===== src/rtl/ddr_test_sequencer.sv =====
// Single-beat AXI4 write/read-back/compare traffic sequencer for DDRMC bring-up.
// One pass per start push: write a seeded pattern over a window, read it back, report on `out`.
module ddr_test_sequencer #(
    parameter int          ADDR_W    = 64,
    parameter int          DATA_W    = 128,
    parameter logic [63:0] BASE_ADDR = 64'h0,
    parameter int          NUM_WORDS = 256,
    parameter logic [31:0] SEED      = 32'hA5A5_0000,
    parameter int          TIMEOUT   = 4096,
    parameter int          WIDTH     = 8
) (
    input  logic              clk,
    input  logic              rst_n,
    input  logic              start,
    output logic [ADDR_W-1:0] m_axi_awaddr,
    output logic [7:0]        m_axi_awlen,
    output logic [2:0]        m_axi_awsize,
    output logic [1:0]        m_axi_awburst,
    output logic              m_axi_awvalid,
    input  logic              m_axi_awready,
    output logic [DATA_W-1:0] m_axi_wdata,
    output logic [DATA_W/8-1:0] m_axi_wstrb,
    output logic              m_axi_wlast,
    output logic              m_axi_wvalid,
    input  logic              m_axi_wready,
    input  logic [1:0]        m_axi_bresp,
    input  logic              m_axi_bvalid,
    output logic              m_axi_bready,
    output logic [ADDR_W-1:0] m_axi_araddr,
    output logic [7:0]        m_axi_arlen,
    output logic [2:0]        m_axi_arsize,
    output logic [1:0]        m_axi_arburst,
    output logic              m_axi_arvalid,
    input  logic              m_axi_arready,
    input  logic [DATA_W-1:0] m_axi_rdata,
    input  logic [1:0]        m_axi_rresp,
    input  logic              m_axi_rlast,
    input  logic              m_axi_rvalid,
    output logic              m_axi_rready,
    output logic              busy,
    output logic [WIDTH-1:0]  out
);
    localparam int BYTES = DATA_W / 8;
    localparam int REPS  = DATA_W / 32;
    localparam int IDX_W = (NUM_WORDS > 1) ? $clog2(NUM_WORDS) : 1;
    localparam int ERR_W = WIDTH - 3;
    localparam int WD_W  = $clog2(TIMEOUT + 1);

    typedef enum logic [2:0] {S_IDLE, S_WR, S_WR_B, S_RD, S_RD_R, S_DONE} state_t;

    state_t             state, state_nxt;
    logic [IDX_W-1:0]   idx;
    logic [ERR_W-1:0]   err_cnt;
    logic [WD_W-1:0]    wd;
    logic               done_q, to_q, to_fire;
    logic               sync1, sync2, sync3, start_pulse;
    logic               start_go, entering, last;
    logic               aw_hs, w_hs, b_hs, ar_hs, r_hs, err_inc;
    logic [31:0]        word;
    logic [DATA_W-1:0]  pattern;
    logic               unused_rlast;

    assign unused_rlast = m_axi_rlast;

    // Address and data are pure functions of idx, so they stay stable while a valid waits.
    assign word          = SEED + 32'(idx);
    assign pattern       = {REPS{word}};
    assign m_axi_awaddr  = ADDR_W'(BASE_ADDR) + ADDR_W'(idx) * ADDR_W'(BYTES);
    assign m_axi_araddr  = m_axi_awaddr;
    assign m_axi_awlen   = 8'd0;
    assign m_axi_arlen   = 8'd0;
    assign m_axi_awsize  = 3'($clog2(BYTES));
    assign m_axi_arsize  = 3'($clog2(BYTES));
    assign m_axi_awburst = 2'b01;
    assign m_axi_arburst = 2'b01;
    assign m_axi_wdata   = pattern;
    assign m_axi_wstrb   = '1;
    assign m_axi_wlast   = 1'b1;
    assign m_axi_bready  = (state == S_WR_B);
    assign m_axi_rready  = (state == S_RD_R);

    assign busy     = !(state == S_IDLE || state == S_DONE);
    assign out      = {done_q, done_q && (err_cnt == '0) && !to_q, to_q, err_cnt};
    assign aw_hs    = m_axi_awvalid && m_axi_awready;
    assign w_hs     = m_axi_wvalid && m_axi_wready;
    assign b_hs     = m_axi_bvalid && m_axi_bready;
    assign ar_hs    = m_axi_arvalid && m_axi_arready;
    assign r_hs     = m_axi_rvalid && m_axi_rready;
    assign last     = (idx == IDX_W'(NUM_WORDS - 1));
    assign start_go = start_pulse && !busy;
    assign entering = (state_nxt != state);
    assign err_inc  = (b_hs && m_axi_bresp != 2'b00) ||
                      (r_hs && (m_axi_rresp != 2'b00 || m_axi_rdata != pattern));

    always_comb begin
        state_nxt = state;
        to_fire   = 1'b0;
        case (state)
            S_IDLE, S_DONE: if (start_pulse) state_nxt = S_WR;
            S_WR:   if ((!m_axi_awvalid || m_axi_awready) && (!m_axi_wvalid || m_axi_wready))
                        state_nxt = S_WR_B;
            S_WR_B: if (b_hs) state_nxt = last ? S_RD : S_WR;
            S_RD:   if (ar_hs) state_nxt = S_RD_R;
            S_RD_R: if (r_hs) state_nxt = last ? S_DONE : S_RD;
            default: state_nxt = S_IDLE;
        endcase
        // A completing handshake wins over the watchdog on the same cycle.
        if (busy && state_nxt == state && wd == WD_W'(TIMEOUT - 1)) begin
            state_nxt = S_DONE;
            to_fire   = 1'b1;
        end
    end

    always_ff @(posedge clk or negedge rst_n) begin
        if (!rst_n) begin
            sync1       <= 1'b0;
            sync2       <= 1'b0;
            sync3       <= 1'b0;
            start_pulse <= 1'b0;
        end else begin
            sync1       <= start;
            sync2       <= sync1;
            sync3       <= sync2;
            start_pulse <= sync2 && !sync3;
        end
    end

    always_ff @(posedge clk or negedge rst_n) begin
        if (!rst_n) state <= S_IDLE;
        else        state <= state_nxt;
    end

    always_ff @(posedge clk or negedge rst_n) begin
        if (!rst_n) begin
            m_axi_awvalid <= 1'b0;
            m_axi_wvalid  <= 1'b0;
            m_axi_arvalid <= 1'b0;
            idx           <= '0;
            err_cnt       <= '0;
            wd            <= '0;
            done_q        <= 1'b0;
            to_q          <= 1'b0;
        end else begin
            wd <= entering ? '0 : (busy ? wd + 1'b1 : wd);

            if (to_fire)                             m_axi_awvalid <= 1'b0;
            else if (entering && state_nxt == S_WR)  m_axi_awvalid <= 1'b1;
            else if (aw_hs)                          m_axi_awvalid <= 1'b0;

            if (to_fire)                             m_axi_wvalid <= 1'b0;
            else if (entering && state_nxt == S_WR)  m_axi_wvalid <= 1'b1;
            else if (w_hs)                           m_axi_wvalid <= 1'b0;

            if (to_fire)                             m_axi_arvalid <= 1'b0;
            else if (entering && state_nxt == S_RD)  m_axi_arvalid <= 1'b1;
            else if (ar_hs)                          m_axi_arvalid <= 1'b0;

            if (start_go) begin
                idx     <= '0;
                err_cnt <= '0;
                done_q  <= 1'b0;
                to_q    <= 1'b0;
            end else begin
                if (b_hs)          idx <= last ? '0 : idx + 1'b1;
                if (r_hs && !last) idx <= idx + 1'b1;
                if (err_inc && err_cnt != '1) err_cnt <= err_cnt + 1'b1;
                if (to_fire) to_q <= 1'b1;
                if (entering && state_nxt == S_DONE) done_q <= 1'b1;
            end
        end
    end
endmodule


===== config.mk =====
export PLATFORM = asap7
export DESIGN_NAME = ddr_test_sequencer
export DESIGN_NICKNAME = d
export VERILOG_FILES = /design/src/rtl/ddr_test_sequencer.sv
export SDC_FILE = /design/constraint.sdc
export NUM_CORES = 1
export LEC_CHECK = 0
export BUFFER_PORTS_ARGS = -buffer_cell BUFx2_ASAP7_75t_R
export CORE_MARGIN = 2
export CORE_UTILIZATION = 40
export CORNER = TC
export DETAILED_ROUTE_END_ITERATION = 12
export GPL_TIMING_DRIVEN = 1
export PLACE_DENSITY = 0.83
export SYNTH_ARGS = -nofsm -noshare
export SYNTH_HDL_FRONTEND = slang
export SYNTH_SLANG_ARGS = --single-unit

===== constraint.sdc =====
# times in ps, capacitances in fF
create_clock -name clk -period 540 [get_ports clk]
set_input_delay 54 -clock clk [delete_from_list [all_inputs] [get_ports clk]]
set_output_delay 54 -clock clk [all_outputs]
set_load 5 [all_outputs]

==> impl_metrics.toml, run 1 <==
[detailed_routing]
vias = 5218
drt_iter0_markers = 102
antenna_left = 0
routed_wl_um = 2250
drt_pass1_iterations = 4
wl_per_cell_um = 2.45
vias_per_cell = 5.69
drc_errors = 0

[worst_setup_path]
cp_max_fo = 7
start_kind = "flip-flop"
end_kind = "flip-flop"
crit_type = "reg2reg"
r2r-start = "state[0]$_DFF_PN0_"
crit_start = "state[0]$_DFF_PN0_"
required_ps = 581
arrival_ps = 498

[final_layout]
layout-drive-gt1-share_pct = 32.4
final_common_cell = "BUFx2"
utilization_pct = 47.3
fin_cells = 917
fin_nets = 968
layout_common_cells = "202 x BUFx2, 198 x TIELOx1, 91 x TIEHIx1, 66 x INVx1, 38 x DFFASRHQNx1"
areaGrowthSynthToFinish_pct = 14.2
diodes = 0
final_area_um2 = 71.4

[pwr]
p_per_area_mw_per_mm2 = 7080
finalPower_mw = 0.505
leakagePower_nw = 45.9
ir_drop_v = 0.00174

[clock_network]
clockRootBuffer = "BUFx4"
cts_tree = "done"
htreeDepth = 2
clk_latency_ps = 57
postCtsSetupRepairBufs = 0
clk_pin_slew_ps = 23
ctsHoldBuffers = 1
cts.sinks = 38
cts_resized = 0
cts_buffers = 5
clock_path_buffers = 2

[sta]
hold_violations = 0
period_needed_ps = 457
finalSetupTns_ps = 0
setup_ws_ps = 82.5
grt_setup_unrepaired = "false"
hold_ws_ps = 12.5
worstMarginPinSlew_ps = 178
drv_slew = 0
skew_ps = 3.91
max_freq_mhz = 2190
slew_headroom_pct = 44.2
finalCritPeriodShare_pct = 84.7
setup_viol = 0

[yosys]
ys_seq_elements = 38
ys_warn_count = 1
netlist_instances = 632
synthesis.area_um2 = 62.5
ys_types = 30
seq_area_frac_synth_pct = 23.1
post_synth.cell_area_avg_um2 = 0.0989

[grt]
grt.overflow.total = 0
grt_pass1_wl_um = 3020
grt_usage_pct = 9.04
grt_max_degree = 39
grt_pass1_vias = 4850

[place]
dpl.hpwl_um = 2050
numPortBuffers = 201
preCtsSetupSlack_ps = 82.9
routabilityCongestion = 0.602
dp.cells = 909
dpl_cell_area_um2 = 70.4

[floorplanning]
die_area_um2 = 272
num_rows = 45
fp.dieH_um = 16.5
fp.dieW_um = 16.5
core_area_um2 = 151
start_util_pct = 41.4
io_pins = 454

[min_path]
min_from = "start"
worstHoldPathType = "in2reg"

[flow_run]
maxCapViolCount = 0

[outcome]
outcome = "complete, no violations"
-- where the power goes --
group          total [mW]  internal, mW  switching [mW]
clock              0.0599        0.0322          0.0277
combinational       0.340         0.112           0.228
sequential          0.105        0.0812          0.0240
-- area by class of cell --
type | instances | area (µm²)
clock buffer | 7 | 0.919
fill | 864 | 79.5
inverter | 66 | 2.89
multi-input combinational | 224 | 23.1
sequential | 38 | 14.4
tap | 90 | 2.62
tie | 289 | 12.6
timing repair buffer | 203 | 14.8
-- cells in the mapped netlist --
| master | n | area share (%) |
|---|---|---|
| AND3x1 | 27 | 3.8 |
| BUFx2 | 302 | 35 |
| XNOR2x2 | 9 | 2.3 |
| AO32x1 | 2 | 0.37 |
| AO211x2 | 1 | 0.37 |
| AOI211x1 | 1 | 0.28 |
| TIELOx1 | 1 | 0.070 |
| OR2x2 | 8 | 1.1 |
| OA21x2 | 17 | 2.8 |
| DFFASRHQNx1 | 38 | 23 |
| AO221x1 | 3 | 0.70 |
| OR5x1 | 13 | 2.4 |
| AO21x1 | 9 | 1.3 |
| OAI21x1 | 5 | 0.93 |
| XOR2x2 | 4 | 1.0 |
| OR4x1 | 30 | 4.9 |
| NAND3x1 | 1 | 0.26 |
| NOR2x1 | 15 | 2.1 |
| AOI21x1 | 5 | 0.93 |
| OA211x2 | 5 | 0.93 |
| OR3x2 | 1 | 0.16 |
| AND4x1 | 8 | 1.3 |
| INVx1 | 66 | 4.6 |
| AND2x2 | 13 | 1.8 |
| OAI22x1 | 1 | 0.23 |
| AO22x1 | 2 | 0.42 |
| NOR3x1 | 3 | 0.77 |
| NAND2x1 | 23 | 3.2 |
| OR3x1 | 18 | 2.5 |
| TIEHIx1 | 1 | 0.070 |
-- kinds of logic (layout without fill, tap and decap cells) --
family                 Yosys count  after routing  share of synthesized area [%]
AO/OA/AOI/OAI                   51             51                           9.22
XOR/XNOR                        13             13                           3.34
buffers and inverters          368            276                           39.9
flip-flops                      38             38                           23.1
other                            2            289                          0.140
AND/OR/NAND/NOR                160            160                           24.4
-- path summary, 6_finish.rpt --
check	end	slack, ps	cells after the start
min in group asynchronous	sync1$_DFF_PN0_	20	1
max in group asynchronous	idx[5]$_DFFE_PN0P_	473	1
setup reg to reg	state[2]$_DFF_PN0_	83	8
hold / removal	sync1$_DFF_PN0_	13	2
setup / recovery	state[2]$_DFF_PN0_	83	8
hold reg to reg	sync2$_DFF_PN0_	48	1
-- registers in the layout (all words and copies together) (netlist names) --
name           flops
m_axi_arvalid      1
start_pulse        1
err_cnt            5
m_axi_wvalid       1
state              3
m_axi_awvalid      1
idx                8
done_q             1
sync1              1
sync2              1
wd                13
sync3              1
to_q               1
-- routing by layer --
metal	track usage [%]	part of all wire, %	vias up	wire [µm]
M1	-	-	1861	-
M2	16.0	28	2479	625
M3	18.4	44	632	980
M4	6.55	19	246	422
M5	3.29	9.7	0	218
M6	0	0	0	0
M7	0	0	-	0
-- worst max-delay path: stages, from the launching register on --
cell and delay (ps):
DFFASRHQNx1 83, AND2x2 37, OA21x2 29, OR5x1 62, OR4x1 57, OR5x1 66
OR3x1 42, OR3x2 48, NAND2x1 15
No activity file was read; power rests on OpenSTA's default activity.
==> inputs of run 2 (changes only) <==
==> constraint.sdc (replaced) <==
# times in ps, capacitances in fF
create_clock -name clk -period 430 [get_ports clk]
set_input_delay 43 -clock clk [delete_from_list [all_inputs] [get_ports clk]]
set_output_delay 43 -clock clk [all_outputs]
set_load 5 [all_outputs]
==> run 2 against run 1 <==
Worst hold slack worse by 8.4 ps. Cell count grew 1.6%. Sequential cell count unchanged. Critical endpoint is now wd[6]$_DFFE_PN0P_. Worst setup slack got worse by 50 ps. Routed wire length decreased by 0.58%. Via count rose by 1.3%. Utilization increased by 0.84 points. Highest routed layer unchanged. Largest cell class unchanged.
==> impl_metrics.toml, run 2 (synthesis results as in run 1) <==
[outcome]
outcome = "complete, no violations"

[place]
dpl.hpwl_um = 2060
routabilityCongestion = 0.588
numPortBuffers = 201
dp.cells = 923
dpl_cell_area_um2 = 71.6

[worst_setup_path]
max_stage_delay_ps = 86
cp_cell_sequence = "OR4x1, OR5x1, NAND2x1, OA21x2, OR2x2, NAND2x1, AOI21x1, AND3x1"
critPathBufInv = 0
cp_max_fo = 9
arrival_ps = 435
cp_top_family = "simple AND/OR/NAND/NOR gates"
crit_type = "reg2reg"
end_kind = "flip-flop"
slowest_stage = "DFFASRHQNx1"
start_kind = "flip-flop"
required_ps = 467
crit_top_cell = "NAND2x1"

[detailed_routing]
drt_pass1_iterations = 4
vias = 5285
routed_wl_um = 2230
drc_errors = 0
antenna_left = 0
drt_iter0_markers = 102
vias_per_cell = 5.67
wl_per_cell_um = 2.40

[pwr]
p_per_area_mw_per_mm2 = 8860
leakagePower_nw = 48.4
ir_drop_v = 0.00225

[final_layout]
final_common_cell = "BUFx2"
layout-drive-gt1-share_pct = 33.6
diodes = 0
seqCellArea_um2 = 14.4
fin_nets = 982
layout_common_cells = "203 x BUFx2, 198 x TIELOx1, 91 x TIEHIx1, 66 x INVx1, 38 x DFFASRHQNx1"
multiInputGateArea_um2 = 23.1
final_area_um2 = 72.6
areaGrowthSynthToFinish_pct = 16.3
largest_reg_flops = 13
n_fill_cell = 863
reg_top3 = "wd (13), idx (8), err_cnt (5)"
fin_cells = 932
largest_register = "wd"

[floorplanning]
num_rows = 45
start_util_pct = 41.4
io_pins = 454
fp.dieH_um = 16.5
core_area_um2 = 151
fp.dieW_um = 16.5
die_area_um2 = 272

[clock_network]
clk_latency_ps = 56
htreeDepth = 2
cts_buffers = 5
clock_path_buffers = 2
clockRootBuffer = "BUFx4"
clk_pin_slew_ps = 24
cts_tree = "done"
cts_resized = 0
cts.sinks = 38

[flow_run]
maxCapViolCount = 0

[grt]
grt_usage_pct = 8.92
grt_pass1_vias = 4834
grt_max_degree = 39
grt_pass1_wl_um = 2990
grt.overflow.total = 0

[sta]
slew_headroom_pct = 46.0
grt_setup_unrepaired = "false"
hold_violations = 0
worstMarginPinSlew_ps = 173
skew_ps = 4.52
period_needed_ps = 398
finalSetupTns_ps = 0
drv_slew = 0
max_freq_mhz = 2510
finalCritPeriodShare_pct = 92.5
setup_viol = 0

[min_path]
worstHoldPathType = "in2reg"
## run 2: worst paths after layout
path                       slack (ps)               start  cells after the start                  to
max                                32  idx[3]$_DFFE_PN0P_                      8   wd[6]$_DFFE_PN0P_
min                                 4               start                      2     sync1$_DFF_PN0_
max reg2reg                        32  idx[3]$_DFFE_PN0P_                      8   wd[6]$_DFFE_PN0P_
min reg2reg                        47     sync1$_DFF_PN0_                      1     sync2$_DFF_PN0_
max in group asynchronous         375               rst_n                      1  wd[11]$_DFFE_PN0P_
min in group asynchronous          11               rst_n                      1     sync1$_DFF_PN0_
## run 2: power breakdown
| part | internal, mW | leakage [nW] | switching [mW] |
|---|---|---|---|
| combinational | 0.150 | 41.4 | 0.292 |
| sequential | 0.102 | 5.77 | 0.0250 |
| clock | 0.0407 | 1.21 | 0.0334 |
| total | 0.293 | 48.4 | 0.351 |
## run 2: stage by stage
stage               hold slack (ps)  util, %  setup WS [ps]  total power [mW]
detailed placement             47.8     47.4           35.0             0.571
CTS                            2.54     48.1           33.1             0.645
floorplan                      21.8        -           3.06             0.526
finish                         4.07     48.1           32.1             0.644
global placement               47.1     47.4           40.7             0.568
global route                  0.740     48.1           22.7             0.668
## run 2: timing repair
| action | CTS | global route |
|---|---|---|
| hold buffers | 1 | 0 |
| endpoints found under the hold margin | 1 | 0 |
| setup buffers | 0 | 0 |
## run 2: cell type report
class | count | share of cell area (%)
multi-input cells | 224 | 31.8
repair buffers | 217 | 22.1
flip-flops and latches | 38 | 19.8
tie cells | 289 | 17.4
inverters | 66 | 3.97
well taps | 90 | 3.61
clock buffers | 8 | 1.32
## run 2: metal layers
metal	up-vias	wire [µm]	GRT usage [%]
M1	1890	-	-
M2	2523	587	15.0
M3	618	979	18.4
M4	254	431	6.61
M5	0	235	3.68
M6	0	0	0
M7	-	0	0
==> inputs of run 3 (changes only) <==
--- a/config.mk
+++ b/config.mk
@@ -6,6 +6,7 @@
 export NUM_CORES = 1
 export LEC_CHECK = 0
 export BUFFER_PORTS_ARGS = -buffer_cell BUFx2_ASAP7_75t_R
+export CORE_ASPECT_RATIO = 1.2
 export CORE_MARGIN = 2
 export CORE_UTILIZATION = 40
 export CORNER = TC
==> run 3 against run 2 <==
Via count is 0.38% lower. Global-route usage grew 0.45 points. Maximum frequency is 1.1% lower. Utilization decreased by 0.50 points. Critical path depth is the same. Sequential share of layout area shrank 0.079 points. Sequential power barely moved. Die area up 0.15%. Register-to-register slack lost 4 ps. Sequential cell count unchanged. Critical endpoint is now wd[1]$_DFFE_PN0P_. Largest cell class unchanged. Largest power group unchanged.
==> impl_metrics.toml, run 3 (synthesis results as in run 1) <==
[grt]
grt_max_degree = 39
grt_pass1_wl_um = 3200
grt.busiest_layer = "M3"
grtUsagem2_pct = 15.3
grt.overflow.total = 0
grt_usage_pct = 9.37
grt_pass1_vias = 5023
m4_usage_pct = 7.60
grt_use_m3_pct = 19.2

[detailed_routing]
vias = 5265
drt_pass1_iterations = 2
dr_wl_m4_um = 380
wl_m2_um = 657
wl_m3_um = 1050
routed_wl_um = 2260
vias_per_cell = 5.59
wl_per_cell_um = 2.40
antenna_left = 0
drt_iter0_markers = 107
drc_errors = 0

[min_path]
worstHoldPathType = "in2reg"
worstHoldPathCells = 2
min_from = "start"
hold_path_end = "sync1$_DFF_PN0_"

[worst_setup_path]
ff2ff_path_depth = 8
r2r_slack_ps = 28
cp_cell_sequence = "OR4x1, OR5x1, NAND2x1, OA21x2, OR2x2, NAND2x1, AOI21x1, AND3x1"
max_stage_delay_ps = 88
crit_type = "reg2reg"
r2r_end = "wd[1]$_DFFE_PN0P_"
r2r-start = "idx[3]$_DFFE_PN0P_"
cp_max_fo = 9
path_depth = 8
end_kind = "flip-flop"
slowest_stage = "DFFASRHQNx1"
cp_top_family = "simple AND/OR/NAND/NOR gates"
critPathBufInv = 0
arrival_ps = 440
crit_top_cell = "NAND2x1"
required_ps = 468
start_kind = "flip-flop"

[clock_network]
clk_pin_slew_ps = 23
cts.sinks = 38
cts_buffers = 5
htreeDepth = 2
postCtsSetupRepairBufs = 0
clock_path_buffers = 2
clockRootBuffer = "BUFx4"
cts_tree = "done"
clk_latency_ps = 56

[pwr]
p_per_area_mw_per_mm2 = 8850
finalPower_mw = 0.645
p_seq_share_pct = 19.9
ir_drop_v = 0.00233
clock_power_share_pct = 11.6
switchingPower_mw = 0.353
leakagePower_nw = 48.4
pwr-share-comb_pct = 68.5
swShare_pct = 54.6
intPower_mw = 0.293

[final_layout]
fin_nets = 982
diodes = 0
largest_reg_flops = 13
final_common_cell = "BUFx2"
layout-drive-gt1-share_pct = 33.6
final_area_um2 = 72.9
largest_register = "wd"
areaGrowthSynthToFinish_pct = 16.7
reg_top3 = "wd (13), idx (8), err_cnt (5)"
n_fill_cell = 881
layout_common_cells = "203 x BUFx2, 198 x TIELOx1, 91 x TIEHIx1, 66 x INVx1, 38 x DFFASRHQNx1"

[floorplanning]
start_util_pct = 40.8
fp.dieH_um = 17.7
io_pins = 454
fp.dieW_um = 15.4
core_area_um2 = 153
num_rows = 50
die_area_um2 = 273

[sta]
worstMarginPinSlew_ps = 167
finalSetupTns_ps = 0
hold_ws_ps = 3.39
setup_ws_ps = 27.8
finalCritPeriodShare_pct = 93.5
hold_violations = 0
max_freq_mhz = 2490
grt_setup_unrepaired = "false"
skew_ps = 3.29
period_needed_ps = 402
slew_headroom_pct = 47.7
drv_slew = 0
setup_viol = 0

[flow_run]
maxCapViolCount = 0

[place]
dpl.hpwl_um = 2070
preCtsSetupSlack_ps = 29.0
numPortBuffers = 201
routabilityCongestion = 0.625
dpl_cell_area_um2 = 71.9

[outcome]
outcome = "complete, no violations"
-- run 3: cell counts in the layout (fill, tap and decap cells not counted) --
Identical to the previous run, type by type.
-- run 3: routing by layer --
metal	share of wire (%)	vias to the layer above
M7	0	-
M6	0	0
M5	7.4	0
M4	17	237
M3	47	623
M2	29	2515
M1	-	1890
-- run 3: cell type report --
type	instances	area, µm²	area share (%)
tap	100	2.92	4.00
inverter	66	2.89	3.96
tie	289	12.6	17.3
sequential	38	14.4	19.8
clock buffer	8	0.962	1.32
timing repair buffer	217	16.0	22.0
multi-input combinational	224	23.1	31.6
-- run 3: how the worst max path moves through the flow --
stage / to / from / slack [ps]
floorplan: state[0]$_DFF_PN0_ / state[0]$_DFF_PN0_ / 3
global placement: state[0]$_DFF_PN0_ / state[0]$_DFF_PN0_ / 33
detailed placement: state[0]$_DFF_PN0_ / state[0]$_DFF_PN0_ / 29
CTS: state[2]$_DFF_PN0_ / state[0]$_DFF_PN0_ / 32
global route: wd[1]$_DFFE_PN0P_ / idx[3]$_DFFE_PN0P_ / 17
finish: wd[1]$_DFFE_PN0P_ / idx[3]$_DFFE_PN0P_ / 28
-- run 3: power groups by stage --
| stage | Combinational (mW) | Clock [mW] | Sequential, mW |
|---|---|---|---|
| global route | 0.461 | 0.0787 | 0.130 |
| floorplan | 0.406 | 0 | 0.120 |
| finish | 0.442 | 0.0750 | 0.128 |
| detailed placement | 0.440 | 0 | 0.130 |
| global placement | 0.437 | 0 | 0.130 |
| CTS | 0.441 | 0.0757 | 0.128 |
-- run 3: timing repair --
action	CTS	global route
setup endpoints to repair	0	0
hold buffers	1	0
hold endpoints to repair	1	0
gates resized for setup	0	0
-- run 3: metrics by stage --
stage / util, % / instances
after floorplan: - / 919
after global placement: 47.0 / 933
after detailed placement: 47.0 / 933
after CTS: 47.6 / 942
after global routing: 47.6 / 942
final: 47.6 / 942
-- run 3: worst reg2reg max path: stages, from the launching register on --
cell and delay [ps]:
DFFASRHQNx1 88, OR4x1 57, OR5x1 66, NAND2x1 19, OA21x2 25, OR2x2 23
NAND2x1 26, AOI21x1 45, AND3x1 35
